Note: the PDK is modified. The flow below ran on IHP SG13G2 with a modified .lib file, in which the cells' delays, pin capacitances and power were randomly rescaled. The results are therefore not those of the original IHP SG13G2. The other PDK files (.lef, .gds, wire RC) are unchanged.

`src/rtl/seq_detect_ctrl.sv`:
```
// Frame controller for a bit-serial Mealy sequence detector: accepts a word,
// clears the detector, shifts the word MSB-first and reports match count/position.
//
// state  | meaning
// IDLE   | waiting for a frame, in_ready=1
// CLEAR  | one-cycle detector clear
// SHIFT  | WIDTH cycles, one frame bit per clock into the detector
// REPORT | result held on out_* until out_ready
module seq_detect_ctrl #(
    parameter int WIDTH = 8,
    parameter int CNTW  = 4
) (
    input  logic             clk,
    input  logic             reset,
    input  logic             in_valid,
    output logic             in_ready,
    input  logic [WIDTH-1:0] in_data,
    output logic             det_d_in,
    output logic             det_clr,
    input  logic             det_d_out,
    output logic             out_valid,
    input  logic             out_ready,
    output logic [CNTW-1:0]  out_count,
    output logic             out_hit,
    output logic [CNTW-1:0]  out_pos,
    output logic [15:0]      total_hits,
    output logic             busy
);

    typedef enum logic [1:0] {
        IDLE   = 2'd0,
        CLEAR  = 2'd1,
        SHIFT  = 2'd2,
        REPORT = 2'd3
    } state_t;

    localparam logic [CNTW-1:0] LAST_IDX = CNTW'(WIDTH - 1);
    localparam logic [CNTW-1:0] CNT_MAX  = {CNTW{1'b1}};

    state_t            state, state_nxt;
    logic [WIDTH-1:0]  shreg, shreg_nxt;
    logic [CNTW-1:0]   bit_idx, idx_nxt;
    logic [CNTW-1:0]   count, count_nxt;
    logic [CNTW-1:0]   pos, pos_nxt;
    logic              first_flag, first_nxt;
    logic [15:0]       hits, hits_nxt;
    logic              d_in_q, d_in_nxt;
    logic              clr_q, clr_nxt;

    always_ff @(posedge clk or negedge reset) begin
        if (!reset) begin
            state      <= IDLE;
            shreg      <= '0;
            bit_idx    <= '0;
            count      <= '0;
            pos        <= '0;
            first_flag <= 1'b0;
            hits       <= '0;
            d_in_q     <= 1'b0;
            clr_q      <= 1'b0;
        end else begin
            state      <= state_nxt;
            shreg      <= shreg_nxt;
            bit_idx    <= idx_nxt;
            count      <= count_nxt;
            pos        <= pos_nxt;
            first_flag <= first_nxt;
            hits       <= hits_nxt;
            d_in_q     <= d_in_nxt;
            clr_q      <= clr_nxt;
        end
    end

    always_comb begin
        state_nxt = state;
        shreg_nxt = shreg;
        idx_nxt   = bit_idx;
        count_nxt = count;
        pos_nxt   = pos;
        first_nxt = first_flag;
        hits_nxt  = hits;
        case (state)
            IDLE: begin
                if (in_valid) begin
                    shreg_nxt = in_data;
                    idx_nxt   = '0;
                    count_nxt = '0;
                    pos_nxt   = '0;
                    first_nxt = 1'b0;
                    state_nxt = CLEAR;
                end
            end
            CLEAR: state_nxt = SHIFT;
            SHIFT: begin
                // det_d_out is the Mealy output for the bit currently on det_d_in
                if (det_d_out) begin
                    if (count != CNT_MAX) count_nxt = count + CNTW'(1);
                    if (!first_flag) begin
                        pos_nxt   = bit_idx;
                        first_nxt = 1'b1;
                    end
                    if (hits != 16'hFFFF) hits_nxt = hits + 16'd1;
                end
                shreg_nxt = {shreg[WIDTH-2:0], 1'b0};
                idx_nxt   = bit_idx + CNTW'(1);
                if (bit_idx == LAST_IDX) state_nxt = REPORT;
            end
            REPORT: if (out_ready) state_nxt = IDLE;
            default: state_nxt = IDLE;
        endcase
    end

    // Serial bit and clear are precomputed so both leave the block straight from flops
    always_comb begin
        d_in_nxt = (state_nxt == SHIFT) ? shreg_nxt[WIDTH-1] : 1'b0;
        clr_nxt  = (state_nxt == CLEAR);
    end

    assign det_d_in   = d_in_q;
    assign det_clr    = clr_q;
    assign in_ready   = (state == IDLE);
    assign out_valid  = (state == REPORT);
    assign busy       = (state != IDLE);
    assign out_count  = count;
    assign out_hit    = (count != '0);
    assign out_pos    = pos;
    assign total_hits = hits;

endmodule

```
`config.mk`:
```
export PLATFORM = ihp-sg13g2
export DESIGN_NAME = seq_detect_ctrl
export DESIGN_NICKNAME = d
export VERILOG_FILES = /design/src/rtl/seq_detect_ctrl.sv
export SDC_FILE = /design/constraint.sdc
export NUM_CORES = 1
export LEC_CHECK = 0
export CORE_MARGIN = 35
export CORE_UTILIZATION = 38
export CTS_BUF_LIST = sg13g2_buf_4
export DETAILED_ROUTE_END_ITERATION = 8
export DONT_BUFFER_PORTS = 1
export HOLD_SLACK_MARGIN = 0.12
export LIB_FILES = /design/modified/sg13g2_stdcell_typ_1p20V_25C.lib
export SYNTH_ARGS = -nofsm -noshare
export SYNTH_HDL_FRONTEND = slang
export SYNTH_SLANG_ARGS = --single-unit
```
`constraint.sdc`:
```
create_clock -name clk -period 2.14 [get_ports clk]
set_input_delay 0.428 -clock clk [delete_from_list [all_inputs] [get_ports clk]]
set_output_delay 0.428 -clock clk [all_outputs]
set_load 0.02 [all_outputs]
```
`ihp-sg13g2_excerpts/config.mk`:
```
# Excerpt of ihp-sg13g2/config.mk
# The design's config.mk overrides what is set with ?=.
export DONT_USE_CELLS += \
sg13g2_lgcp_1 \
sg13g2_sighold \
sg13g2_slgcp_1 \
sg13g2_dfrbp_2
export MIN_ROUTING_LAYER    ?= Metal2
export MAX_ROUTING_LAYER    ?= Metal5
```
`ihp-sg13g2_excerpts/tech.lef`:
```
# Excerpt of ihp-sg13g2/lef/sg13g2_tech.lef
LAYER Metal2
  TYPE ROUTING ;
  DIRECTION VERTICAL ;
  PITCH 0.48 ;
  WIDTH 0.20 ;
END Metal2
LAYER Metal3
  TYPE ROUTING ;
  DIRECTION HORIZONTAL ;
  PITCH 0.42 ;
  WIDTH 0.20 ;
END Metal3
LAYER Metal4
  TYPE ROUTING ;
  DIRECTION VERTICAL ;
  PITCH 0.48 ;
  WIDTH 0.20 ;
END Metal4
LAYER Metal5
  TYPE ROUTING ;
  DIRECTION HORIZONTAL ;
  PITCH 0.42 ;
  WIDTH 0.20 ;
END Metal5
# Excerpt of ihp-sg13g2/lef/sg13g2_stdcell.lef
SITE CoreSite
  CLASS CORE ;
  SIZE 0.48 BY 3.78 ;
END CoreSite
```
`ihp-sg13g2_excerpts/setRC.tcl`:
```
# Excerpt of ihp-sg13g2/setRC.tcl
# Resistance in kohm and capacitance in pF, per um of wire. Final timing uses extracted values instead.
set_layer_rc -layer Metal2 -resistance 2.53519E-03 -capacitance 1.69121E-04
set_layer_rc -layer Metal3 -resistance 1.54329E-03 -capacitance 1.82832E-04
set_layer_rc -layer Metal4 -resistance 6.31424E-04 -capacitance 1.66454E-04
set_layer_rc -layer Metal5 -resistance 6.84051E-04 -capacitance 8.57431E-05
set_wire_rc -signal -resistance 2.07259E-03 -capacitance 1.73072E-04
set_wire_rc -clock -resistance 2.48603E-03 -capacitance 1.44812E-04
```
`ihp-sg13g2_excerpts/modified/cells.lib`:
```
/* Modified .lib (not the original IHP SG13G2 values) */
/* Excerpt of the modified library that the flow read. Cells: for some kinds of gate, the type with
   the most instances after synthesis of run 1. Some cells of the worst setup path after synthesis
   of run 1 are included. Some of that path's arcs have their delay table, with only the index
   points near the path's slews and loads. Where several tables fit an arc's edges, the slowest sets
   its delay; tables that set no delay on this path are left out. The other tables are samples, cut
   to their first index points. Everything else is left out. */
/* /design/modified/sg13g2_stdcell_typ_1p20V_25C.lib (modified) */
library (sg13g2_stdcell_typ_1p20V_25C) {
  delay_model : table_lookup;
  capacitive_load_unit (1,pf);
  leakage_power_unit : "1pW";
  time_unit : "1ns";
  voltage_unit : "1V";
  nom_voltage : 1.2;
  power_lut_template (POWER_7x7ds1) {
    variable_1 : input_transition_time;
    variable_2 : total_output_net_capacitance;
  }
  lu_table_template (TIMING_DELAY_7x7ds1) {
    variable_1 : input_net_transition;
    variable_2 : total_output_net_capacitance;
  }
  power_lut_template (passive_POWER_7x1ds1) {
    variable_1 : input_transition_time;
  }
  cell (sg13g2_a22oi_1) {
    area : 10.8486;
    cell_leakage_power : 330.499;
    pin (Y) {
      direction : "output";
      function : "!((A1*A2)+(B1*B2))";
      timing () {
        related_pin : "A1";
        timing_sense : negative_unate;
        timing_type : combinational;
        cell_rise (TIMING_DELAY_7x7ds1) {
          index_1 ("0.0186, 0.0966");
          index_2 ("0.001, 0.0234, 0.039");
          values ( \
            "0.0383935, 0.13174, 0.195776", \
            "0.0582399, 0.155388, 0.219688" \
          );
        }
      }
    }
    pin (A1) {
      direction : "input";
      capacitance : 0.00400366;
    }
    pin (A2) {
      direction : "input";
      capacitance : 0.00399344;
    }
    pin (B1) {
      direction : "input";
      capacitance : 0.00391885;
    }
    pin (B2) {
      direction : "input";
      capacitance : 0.00388985;
    }
  }
  cell (sg13g2_and2_1) {
    area : 9.072;
    cell_leakage_power : 251.826;
    pin (X) {
      direction : "output";
      function : "(A*B)";
      timing () {
        related_pin : "A";
        timing_sense : positive_unate;
        timing_type : combinational;
        cell_rise (TIMING_DELAY_7x7ds1) {
          index_1 ("0.0186, 0.0966, 0.174");
          index_2 ("0.001, 0.0234, 0.039");
          values ( \
            "0.0709383, 0.144538, 0.1913", \
            "0.105381, 0.180022, 0.226703", \
            "0.127984, 0.203509, 0.250431" \
          );
        }
      }
    }
    pin (A) {
      direction : "input";
      capacitance : 0.00269511;
    }
    pin (B) {
      direction : "input";
      capacitance : 0.00268829;
    }
  }
  cell (sg13g2_buf_1) {
    area : 7.2576;
    cell_leakage_power : 199.674;
    pin (X) {
      direction : "output";
      function : "A";
      timing () {
        related_pin : "A";
        timing_sense : positive_unate;
        timing_type : combinational;
        cell_fall (TIMING_DELAY_7x7ds1) {
          index_1 ("0.0966, 0.174");
          index_2 ("0.001, 0.0234, 0.039");
          values ( \
            "0.0760784, 0.126501, 0.157606", \
            "0.0938247, 0.145483, 0.176685" \
          );
        }
      }
    }
    pin (A) {
      direction : "input";
      capacitance : 0.00258026;
    }
  }
  cell (sg13g2_dfrbpq_1) {
    area : 48.9888;
    cell_leakage_power : 924.034;
    pin (Q) {
      direction : "output";
      function : "IQ";
      timing () {
        related_pin : "CLK";
        timing_sense : non_unate;
        timing_type : rising_edge;
        cell_rise (TIMING_DELAY_7x7ds1) {
          index_1 ("0.0186, 0.0966, 0.174");
          index_2 ("0.001, 0.0234");
          values ( \
            "0.179759, 0.254789", \
            "0.222965, 0.298657", \
            "0.252485, 0.328037" \
          );
        }
      }
    }
    pin (CLK) {
      direction : "input";
      capacitance : 0.00321283;
      internal_power () {
        rise_power (passive_POWER_7x1ds1) {
          index_1 ("0.0186, 0.0966, 0.174");
          values ( \
            "0.0127038, 0.0122596, 0.0122899" \
          );
        }
      }
    }
    pin (D) {
      direction : "input";
      capacitance : 0.00164676;
    }
    pin (RESET_B) {
      direction : "input";
      capacitance : 0.00590053;
    }
    ff (IQ,IQN) {
      clear : "RESET_B'";
      clocked_on : "CLK";
      next_state : "D";
    }
  }
  cell (sg13g2_inv_1) {
    area : 5.4432;
    cell_leakage_power : 146.167;
    pin (Y) {
      direction : "output";
      function : "!(A)";
      timing () {
        related_pin : "A";
        timing_sense : negative_unate;
        timing_type : combinational;
        cell_rise (TIMING_DELAY_7x7ds1) {
          index_1 ("0.0186, 0.0966");
          index_2 ("0.001, 0.0234, 0.039");
          values ( \
            "0.0191252, 0.0789541, 0.119167", \
            "0.0370451, 0.118462, 0.160278" \
          );
        }
      }
    }
    pin (A) {
      direction : "input";
      capacitance : 0.00355564;
    }
  }
  cell (sg13g2_mux2_1) {
    area : 18.144;
    cell_leakage_power : 391.679;
    pin (X) {
      direction : "output";
      function : "(!S*A0)+(S*A1)";
      timing () {
        related_pin : "A0";
        timing_sense : positive_unate;
        timing_type : combinational;
        cell_rise (TIMING_DELAY_7x7ds1) {
          index_1 ("0.0186, 0.0966, 0.174");
          index_2 ("0.001, 0.0234, 0.039");
          values ( \
            "0.0715415, 0.135491, 0.175688", \
            "0.103701, 0.167952, 0.208236", \
            "0.125585, 0.190644, 0.231058" \
          );
        }
      }
    }
    pin (A0) {
      direction : "input";
      capacitance : 0.00258591;
    }
    pin (A1) {
      direction : "input";
      capacitance : 0.00268269;
    }
    pin (S) {
      direction : "input";
      capacitance : 0.00469679;
    }
  }
  cell (sg13g2_nand2_1) {
    area : 7.2576;
    cell_leakage_power : 174.678;
    pin (Y) {
      direction : "output";
      function : "!(A*B)";
      internal_power () {
        related_pin : "B";
        rise_power (POWER_7x7ds1) {
          index_1 ("0.0186, 0.0966");
          index_2 ("0.001, 0.0234, 0.039");
          values ( \
            "0.00283886, 0.00305358, 0.00301766", \
            "0.00261685, 0.00285547, 0.00286303" \
          );
        }
      }
    }
    pin (A) {
      direction : "input";
      capacitance : 0.00337654;
    }
    pin (B) {
      direction : "input";
      capacitance : 0.0034844;
    }
  }
  cell (sg13g2_nand3b_1) {
    area : 12.7008;
    pin (Y) {
      direction : "output";
      function : "!(!A_N*B*C)";
      timing () {
        related_pin : "C";
        timing_sense : negative_unate;
        timing_type : combinational;
        cell_fall (TIMING_DELAY_7x7ds1) {
          index_1 ("0.0186, 0.0966");
          index_2 ("0.001, 0.0234");
          values ( \
            "0.0716793, 0.23361", \
            "0.101414, 0.270072" \
          );
        }
      }
    }
    pin (A_N) {
      direction : "input";
      capacitance : 0.0026004;
    }
    pin (B) {
      direction : "input";
      capacitance : 0.00347852;
    }
    pin (C) {
      direction : "input";
      capacitance : 0.00349811;
    }
  }
  cell (sg13g2_nand4_1) {
    area : 10.8864;
    pin (Y) {
      direction : "output";
      function : "!(A*B*C*D)";
      timing () {
        related_pin : "D";
        timing_sense : negative_unate;
        timing_type : combinational;
        cell_fall (TIMING_DELAY_7x7ds1) {
          index_1 ("0.174, 0.3294, 0.6408");
          index_2 ("0.001, 0.0234, 0.039");
          values ( \
            "0.150535, 0.372989, 0.519892", \
            "0.181463, 0.421278, 0.571875", \
            "0.223284, 0.502629, 0.663545" \
          );
        }
      }
    }
    pin (A) {
      direction : "input";
      capacitance : 0.00335911;
    }
    pin (B) {
      direction : "input";
      capacitance : 0.0035221;
    }
    pin (C) {
      direction : "input";
      capacitance : 0.00354401;
    }
    pin (D) {
      direction : "input";
      capacitance : 0.00350923;
    }
  }
  cell (sg13g2_nor2_1) {
    area : 7.2576;
    cell_leakage_power : 121.068;
    pin (Y) {
      direction : "output";
      function : "!(A+B)";
    }
    pin (A) {
      direction : "input";
      capacitance : 0.00374004;
    }
    pin (B) {
      direction : "input";
      capacitance : 0.00359044;
    }
  }
  cell (sg13g2_nor4_2) {
    area : 21.7728;
    pin (Y) {
      direction : "output";
      function : "!(A+B+C+D)";
      timing () {
        related_pin : "A";
        timing_sense : negative_unate;
        timing_type : combinational;
        cell_rise (TIMING_DELAY_7x7ds1) {
          index_1 ("0.0966, 0.174, 0.3294");
          index_2 ("0.001, 0.0468");
          values ( \
            "0.148959, 0.449211", \
            "0.167112, 0.470503", \
            "0.191771, 0.507912" \
          );
        }
      }
    }
    pin (A) {
      direction : "input";
      capacitance : 0.00708342;
    }
    pin (B) {
      direction : "input";
      capacitance : 0.00703211;
    }
    pin (C) {
      direction : "input";
      capacitance : 0.00697663;
    }
    pin (D) {
      direction : "input";
      capacitance : 0.00680678;
    }
  }
  cell (sg13g2_o21ai_1) {
    area : 9.072;
    cell_leakage_power : 319.133;
    pin (Y) {
      direction : "output";
      function : "!((A1+A2)*B1)";
      timing () {
        related_pin : "A1";
        timing_sense : negative_unate;
        timing_type : combinational;
        cell_rise (TIMING_DELAY_7x7ds1) {
          index_1 ("0.0186, 0.0966");
          index_2 ("0.001, 0.0234");
          values ( \
            "0.062831, 0.210209", \
            "0.0896274, 0.24067" \
          );
        }
      }
      internal_power () {
        related_pin : "B1";
        rise_power (POWER_7x7ds1) {
          index_1 ("0.0186, 0.0966, 0.174");
          index_2 ("0.001, 0.0234");
          values ( \
            "0.00257195, 0.00335189", \
            "0.00233903, 0.00299344", \
            "0.00256422, 0.00277375" \
          );
        }
      }
    }
    pin (A1) {
      direction : "input";
      capacitance : 0.00404586;
    }
    pin (A2) {
      direction : "input";
      capacitance : 0.00400872;
    }
    pin (B1) {
      direction : "input";
      capacitance : 0.00385156;
    }
  }
  cell (sg13g2_or2_1) {
    area : 9.072;
    cell_leakage_power : 273.45;
    pin (X) {
      direction : "output";
      function : "(A+B)";
      timing () {
        related_pin : "A";
        timing_sense : positive_unate;
        timing_type : combinational;
        cell_rise (TIMING_DELAY_7x7ds1) {
          index_1 ("0.0186, 0.0966, 0.174");
          index_2 ("0.001, 0.0234, 0.039");
          values ( \
            "0.0569304, 0.123564, 0.167432", \
            "0.0944657, 0.161628, 0.205549", \
            "0.118672, 0.186713, 0.230592" \
          );
        }
      }
    }
    pin (A) {
      direction : "input";
      capacitance : 0.00254281;
    }
    pin (B) {
      direction : "input";
      capacitance : 0.00236603;
    }
  }
  cell (sg13g2_xnor2_1) {
    area : 14.5152;
    cell_leakage_power : 366.162;
    pin (Y) {
      direction : "output";
      function : "!(A^B)";
      timing () {
        related_pin : "B";
        timing_sense : positive_unate;
        timing_type : combinational;
        when : "A";
        cell_fall (TIMING_DELAY_7x7ds1) {
          index_1 ("0.0186, 0.0966, 0.174");
          index_2 ("0.001, 0.0234");
          values ( \
            "0.0913637, 0.207251", \
            "0.132027, 0.250979", \
            "0.15843, 0.278851" \
          );
        }
      }
    }
    pin (A) {
      direction : "input";
      capacitance : 0.00635262;
    }
    pin (B) {
      direction : "input";
      capacitance : 0.00574979;
    }
  }
}
```
The following results are with the modified .lib, not the original.
Word level (Yosys, flattened, before mapping). Cells that the tools add are included.

Add/subtract/negate cells: 3. Equality and inequality tests: 12. Muxes and demuxes: 18. Reduce and logical (&&, ||, !) cells: 9.

Operators with widths (number): $pmux W4 S2 (3); $mux W4 (5); $add A16 B1 Y16 const B (1); $ne A16 B16 Y1 const B (1); $pmux W8 S2 (1); $add A4 B1 Y4 const B (2); $mux W8 (1); $ne A2 B2 Y1 const B (4); $pmux W2 S4 (1); $reduce_and A4 Y1 (2); $eq A2 B2 Y1 const B (3); $mux W2 (3); $reduce_and A3 Y1 (2); $eq A2 B1 Y1 const B (2); $eq A4 B3 Y1 const B (1); $ne A4 B4 Y1 const B (1); $reduce_bool A2 Y1 (2); $reduce_bool A4 Y1 (1); $mux W1 (3); $logic_not A2 Y1 (1); $pmux W1 S2 (1); $reduce_and A2 Y1 (1).

Bits in registers: 41. Output and inout bits: 30. Word-level logic and storage cells: 52.

Depth between registers and ports, before layout. Gate-level depths: netlist of run 1.

Word-level depth: 5. Depth in mapped cells: 5. Mapped depth without buffers: 4.

Worst setup path before layout of run 1. Ideal clock, no wire load.

Path kind: input -> register. From: input det_d_out. To: register hits[12], in the netlist total_hits[12]. Setup time: 0.150 ns. Data arrival time: 1.314 ns. Data required time: 1.990 ns. Setup slack: 0.676 ns. Cell stages on the path: 5. Cell sequence: nand3b_1 -> buf_1 -> nor4_2 -> nand4_1 -> xnor2_1.

Word-level cells in the longest chain between the ends: 1.

Ends and longest elaborated chain: start, declared (RTL line 20) `input logic det_d_out,`; $reduce_and A3 Y1 (no source line); end signal, assigned (RTL line 68) `hits <= hits_nxt;`; end, declared (RTL line 46) `logic [15:0] hits, hits_nxt;`.

No other way between the ends. A chain may end at the register's enable or synchronous reset.

Worst setup path in the final report of run 1.
From: register hits[1], in the netlist total_hits[1]. To: register hits[6], in the netlist total_hits[6].

Word-level cells in the longest chain between the ends: 2. Elaborated cells on any way between the ends: 3.

Ends and longest elaborated chain: branches (longest 2 deep; another with $add A16 B1 Y16).

Parallel ways; which one is timed is not known.

Use of the excerpt's cells after synthesis of run 1.
Cells by type: dfrbpq_1 (number 41, total area 2008.5 µm²); nand2_1 (number 25, total area 181.4 µm²); o21ai_1 (number 22, total area 199.6 µm²); inv_1 (number 16, total area 87.1 µm²); a22oi_1 (number 12, total area 130.2 µm²); and2_1 (number 10, total area 90.7 µm²); nor2_1 (number 9, total area 65.3 µm²); mux2_1 (number 8, total area 145.2 µm²); nand4_1 (number 6, total area 65.3 µm²); buf_1 (number 4, total area 29.0 µm²); xnor2_1 (number 3, total area 43.5 µm²); nand3b_1 (number 2, total area 25.4 µm²); or2_1 (number 2, total area 18.1 µm²); nor4_2 (number 1, total area 21.8 µm²); other types (11) (number 40, total area 399.2 µm²); total (number 201, total area 3510.4 µm²).

Slew, load and delay along the worst setup path after synthesis of run 1. Ideal clock, no wire load.

Path kind: input -> register. Input arrival: 0.4280 ns.

Arc by arc: nand3b_1 (timing arc C -> Y, edges rise -> fall, input transition 0.0000 ns, load capacitance 0.0097 pF, arc delay 0.1270 ns, output arrival 0.5550 ns); buf_1 (timing arc A -> X, edges fall -> fall, input transition 0.1333 ns, load capacitance 0.0384 pF, arc delay 0.1654 ns, output arrival 0.7203 ns); nor4_2 (timing arc A -> Y, edges fall -> rise, input transition 0.1114 ns, load capacitance 0.0136 pF, arc delay 0.2355 ns, output arrival 0.9559 ns); nand4_1 (timing arc D -> Y, edges rise -> fall, input transition 0.2135 ns, load capacitance 0.0057 pF, arc delay 0.2063 ns, output arrival 1.1621 ns); xnor2_1 (timing arc B -> Y, edges fall -> fall, input transition 0.1433 ns, load capacitance 0.0017 pF, arc delay 0.1515 ns, output arrival 1.3136 ns).

Data arrival time: 1.3136 ns. Data required time: 1.9900 ns. Setup slack: 0.6764 ns.

The following results are with the modified .lib, not the original.
==> results of run 1 <==
-- layout by cell type, fill, tap and decap left out, drive strengths merged --
cell and instances:
nand3 13, mux2 8, nand2b 2, nor3 3, xor2 2, nand4 6, buf 15, and3 2
dfrbpq 41, nor4 2, a22oi 12, nor2 9, o21ai 22, nand2 25, or2 2, inv 23
nand3b 2, or3 2, and2 10, nor2b 6, a21oi 9, xnor2 3
-- cell type report --
class,count,area [sq um]
Fill cell,529,5020
Clock inverter,7,38.1
Clock buffer,9,131
Timing Repair Buffer,6,43.5
Inverter,16,87.1
Sequential cell,41,2010
Multi-Input combinational cell,140,1390
-- state kept, by name (all words and copies together) (netlist names) --
name / count
state: 2
out_count: 4
det_d_in: 1
first_flag: 1
det_clr: 1
total_hits: 16
shreg: 8
bit_idx: 4
out_pos: 4
-- path summary, 6_finish.rpt --
path	start	end	slack (ps)
min reg2reg	shreg[7]	det_d_in	340
max in group asynchronous	reset	shreg[2]	1760
max	total_hits[1]	total_hits[6]	530
min in group asynchronous	reset	total_hits[8]	330
max reg2reg	total_hits[1]	total_hits[6]	530
min	out_ready	state[1]	290
-- through the flow --
step	power, mW	setup slack, ps	instances	util [%]	cell area [sq um]
2_1_floorplan	2.31	676	201	-	3510
3_3_place_gp	2.48	565	203	40.5	3530
3_5_place_dp	2.49	526	203	40.5	3530
4_1_cts	2.90	509	219	42.4	3690
5_1_grt	3.01	390	219	42.4	3690
6_report	2.87	530	219	42.4	3690
-- cell families (layout without fill, tap and decap cells) --
kind of cell / after synthesis / in the layout / share of synthesized area (%)
flip-flops: 41 / 41 / 57.2
AND/OR/NAND/NOR: 84 / 84 / 21.6
AO/OA/AOI/OAI: 43 / 43 / 11.7
multiplexers: 8 / 8 / 4.13
buffers and inverters: 20 / 38 / 3.31
XOR/XNOR: 5 / 5 / 2.07
-- power by group --
part	switching, mW	total (mW)	internal [mW]
logic	0.344	0.628	0.284
clock network	0.200	0.405	0.204
registers	0.243	1.83	1.59
-- metal layers --
metal | vias to the layer above | global-route usage [%] | part of all wire [%]
Metal5 | - | 0 | 0
Metal4 | 0 | 0 | 0.15
Metal3 | 6 | 5.64 | 46
Metal2 | 654 | 8.18 | 53
Metal1 | 761 | - | -
-- worst reg2reg max path, delay by kind of cell, from the launching register on --
family,cells,stage delay (ps)
xor+xnor,1,160
flops,1,340
simple gates,3,960
==> summary.txt, run 1 <==
Status: complete, no violations
Slew HR: 84.1%
Synth top area cells: dfrbpq_1 (57%), o21ai_1 (5.7%), nand2_1 (5.2%), mux2_1 (4.1%), a22oi_1 (3.7%)
Metal2 Routed Length: 3650 um
Root Driver: buf_4
Initial antenna violation count: 0
DRT antenna net count: 0
Share of layout cells above drive strength 1: 5.48%
CTS Buf Count: 9
Total grt overflow: 0
Die Y: 166 um
Clock Latency Late Sink: 210 ps
Initial DRC Count: 48
Gr usage total: 3.39%
Worst-path clk slew: 40 ps
CTS H-tree lvls: 3
Final Setup Violations: 0
Area leader, netlist: dfrbpq_1
Largest net degree at the start of global routing: 42
Post-CTS Resized: 0
Nets: 227
Reg2reg path depth: 4
# hold bufs at CTS: 0
Post-CTS Setup Bufs: 0
Max-fanout violation count: 0
Top cell type's share of synthesized area: 57.2%
Peak supply drop: 6080 uV
Final number of max-transition violations: 0
Synth Instances: 201
Buffers & Inverters on Critical Path: 0
Wire length on Metal4: 10 um
Clock Path Buffers: 2
Detailed placement HPWL: 5220 um
CTS Sinks: 41
Type of the worst setup path: reg2reg
Final Skew: 6.18 ps
Net count after synthesis: 214
Critical Path AT: 1660 ps
Unrepaired setup endpoints after global routing: no
Top FF cell, synth: dfrbpq_1
Maximum fanout along the worst path: 6
Family with the most delay on the worst path: simple AND/OR/NAND/NOR gates
I/O pin cnt: 43
Routability congestion estimate: 0.502
Max Cap Viol: 0
Antenna diode count: 0
Leak: 811 nW
Critical Path End Type: register
F_max: 621 MHz
WHS Path Cells: 1
Critical Path RT: 2190 ps
CP max stage delay: 420 ps
Worst path slowest cell: nand4_1
Initial Util: 40.3%
Most frequent cells after synthesis: dfrbpq_1 (41), nand2_1 (25), o21ai_1 (22), inv_1 (16), nand3_1 (13)
Syn-to-layout area delta: 5.22%
Register area share after synthesis: 57.2%
Yosys reg bits: 41
Minimum clock period: 1610 ps
Vias in the first global route: 1490
Final-report hold violation count: 0
Well Taps: 0
Crit-path cells: nand4_1 > nor3_2 > nor2b_1 > xor2_1
Drt drc: 0
Core area: 8710 sq um
Netlist Area Pre-Place: 3510 sq um
DIE AREA: 27600 sq um
Worst setup SP type: register
Worst min path class: in2reg
Buffers on Ports: 0
# rows: 24
Drt pass-1 iters: 3
Fin crit share: 75.2%
Hold Worst Slack: 290 ps
Mean Syn Cell Area: 17.5 sq um
Most common cell in the netlist: dfrbpq_1
Power density over the cells: 776 nW/um^2
Yosys cell types: 25
Vias: 1421
Die width: 166 um
Vias/cell: 6.49
Worst path depth: 4
Avg WL per Cell: 31.3 um
Warnings from Yosys: 1
Total wire length: 6850 um
Setup TNS: 0 ps
Worst Tran Pin Value: 400 ps
Metal3 wire length: 3180 um
TritonCTS clock tree: built
First-pass GRT wire length: 10300 um
(Power assumes the default switching activity.)
==> run 2: changes to the inputs <==
==> constraint.sdc (replaced) <==
create_clock -name clk -period 1.6 [get_ports clk]
set_input_delay 0.32 -clock clk [delete_from_list [all_inputs] [get_ports clk]]
set_output_delay 0.32 -clock clk [all_outputs]
set_load 0.02 [all_outputs]
The following results are with the modified .lib, not the original.
==> summary.txt, run 2 (synthesis gave the netlist of run 1 again) <==
Drt pass-1 iters: 4
Max Cap Viol: 0
CTS Buf Count: 9
Gr usage total: 3.53%
Vias/cell: 6.11
Post-CTS Setup Bufs: 0
First-pass GRT wire length: 10800 um
Drt drc: 0
Final core utilization: 44.0%
Total grt overflow: 0
Commonest non-fill, non-tap cell in the layout: dfrbpq_1
CTS Sinks: 41
DIE AREA: 27600 sq um
Fin crit share: 84.2%
Reg2reg path depth: 5
Worst path depth: 5
Peak supply drop: 5050 uV
Buffers on Ports: 0
Initial antenna violation count: 0
Critical Path End Type: register
WHS Path Cells: 1
I/O pin cnt: 43
Buffers & Inverters on Critical Path: 1
Power density over the cells: 1010 nW/um^2
Vias: 1454
Clock Latency Late Sink: 210 ps
Initial Util: 40.3%
Max FFs per register: 16
Most frequent cells in the layout: dfrbpq_1 (41), nand2_1 (25), buf_1 (25)
Worst-path clk slew: 40 ps
Status: complete, no violations
# hold bufs at CTS: 0
Unrepaired setup endpoints after global routing: no
Die width: 166 um
Worst Tran Pin Value: 399 ps
Die Y: 166 um
PnR Total Power: 3.88 mW
Well Taps: 0
Post-CTS Resized: 0
Critical Path AT: 1400 ps
Type of the worst setup path: reg2reg
Syn-to-layout area delta: 9.15%
Antenna diode count: 0
DRT antenna net count: 0
Setup TNS: 0 ps
CTS H-tree lvls: 3
Largest net degree at the start of global routing: 42
Maximum fanout along the worst path: 6
Vias in the first global route: 1577
Core area: 8710 sq um
Minimum clock period: 1350 ps
Crit-path cells: nand4_1 > buf_1 > nor3_2 > nor2b_1 > xor2_1
Final Setup Violations: 0
Critical Path RT: 1660 ps
Final number of max-transition violations: 0
Routability congestion estimate: 0.501
Total wire length: 7000 um
# rows: 24
Final Skew: 4.34 ps
Family with the most delay on the worst path: simple AND/OR/NAND/NOR gates
Worst setup SP type: register
Root Driver: buf_4
TritonCTS clock tree: built
Max-fanout violation count: 0
Initial DRC Count: 29
Worst min path class: in2reg
CP max stage delay: 240 ps
Slew HR: 84.1%
Nets: 246
Worst path slowest cell: nor3_2
Share of layout cells above drive strength 1: 5.04%
Avg WL per Cell: 29.4 um
Leak: 791 nW
Detailed placement HPWL: 5540 um
F_max: 742 MHz
Final-report hold violation count: 0
Clock Path Buffers: 2
==> run 2: power breakdown <==
part | internal [mW] | switching (mW)
clock network | 0.273 | 0.267
registers | 2.13 | 0.218
logic | 0.424 | 0.570
total | 2.82 | 1.05
==> run 2: worst reg2reg max path: cells and delay by family (launching register included) <==
| kind | cells | stage delay, ps |
|---|---|---|
| AND/OR/NAND/NOR | 3 | 690 |
| flip-flops | 1 | 210 |
| XOR/XNOR | 1 | 160 |
| buffers and inverters | 1 | 140 |
==> run 2: path summary, 6_finish.rpt <==
check                              start             to  slack [ps]
max in group asynchronous          reset       shreg[7]        1340
min reg2reg                     shreg[4]       shreg[4]         340
max reg2reg                total_hits[3]  total_hits[6]         250
max                        total_hits[3]  total_hits[6]         250
min                            out_ready       state[1]         180
min in group asynchronous          reset  total_hits[7]         230
==> run 2: routing by layer <==
metal | GRT usage, % | routed length (um) | vias to the layer above
Metal1 | - | - | 799
Metal2 | 8.85 | 3820 | 640
Metal3 | 5.60 | 3120 | 15
Metal4 | 0 | 51 | 0
Metal5 | 0 | 0 | -
==> run 2: area by class of cell <==
| cell class | instances | area (sq um) |
|---|---|---|
| clock buffers | 9 | 131 |
| clock inverters | 7 | 38.1 |
| fillers | 536 | 4880 |
| inverters | 16 | 87.1 |
| multi-input cells | 140 | 1390 |
| flip-flops and latches | 41 | 2010 |
| repair buffers | 25 | 181 |
==> run 2: stage by stage <==
step	instances	hold slack (ps)	setup WS, ps	cell area (sq um)
final	238	182	252	3830
after detailed placement	222	326	214	3660
after CTS	238	175	237	3830
after global routing	238	164	61.4	3830
after floorplan	201	310	177	3510
after global placement	222	323	254	3660
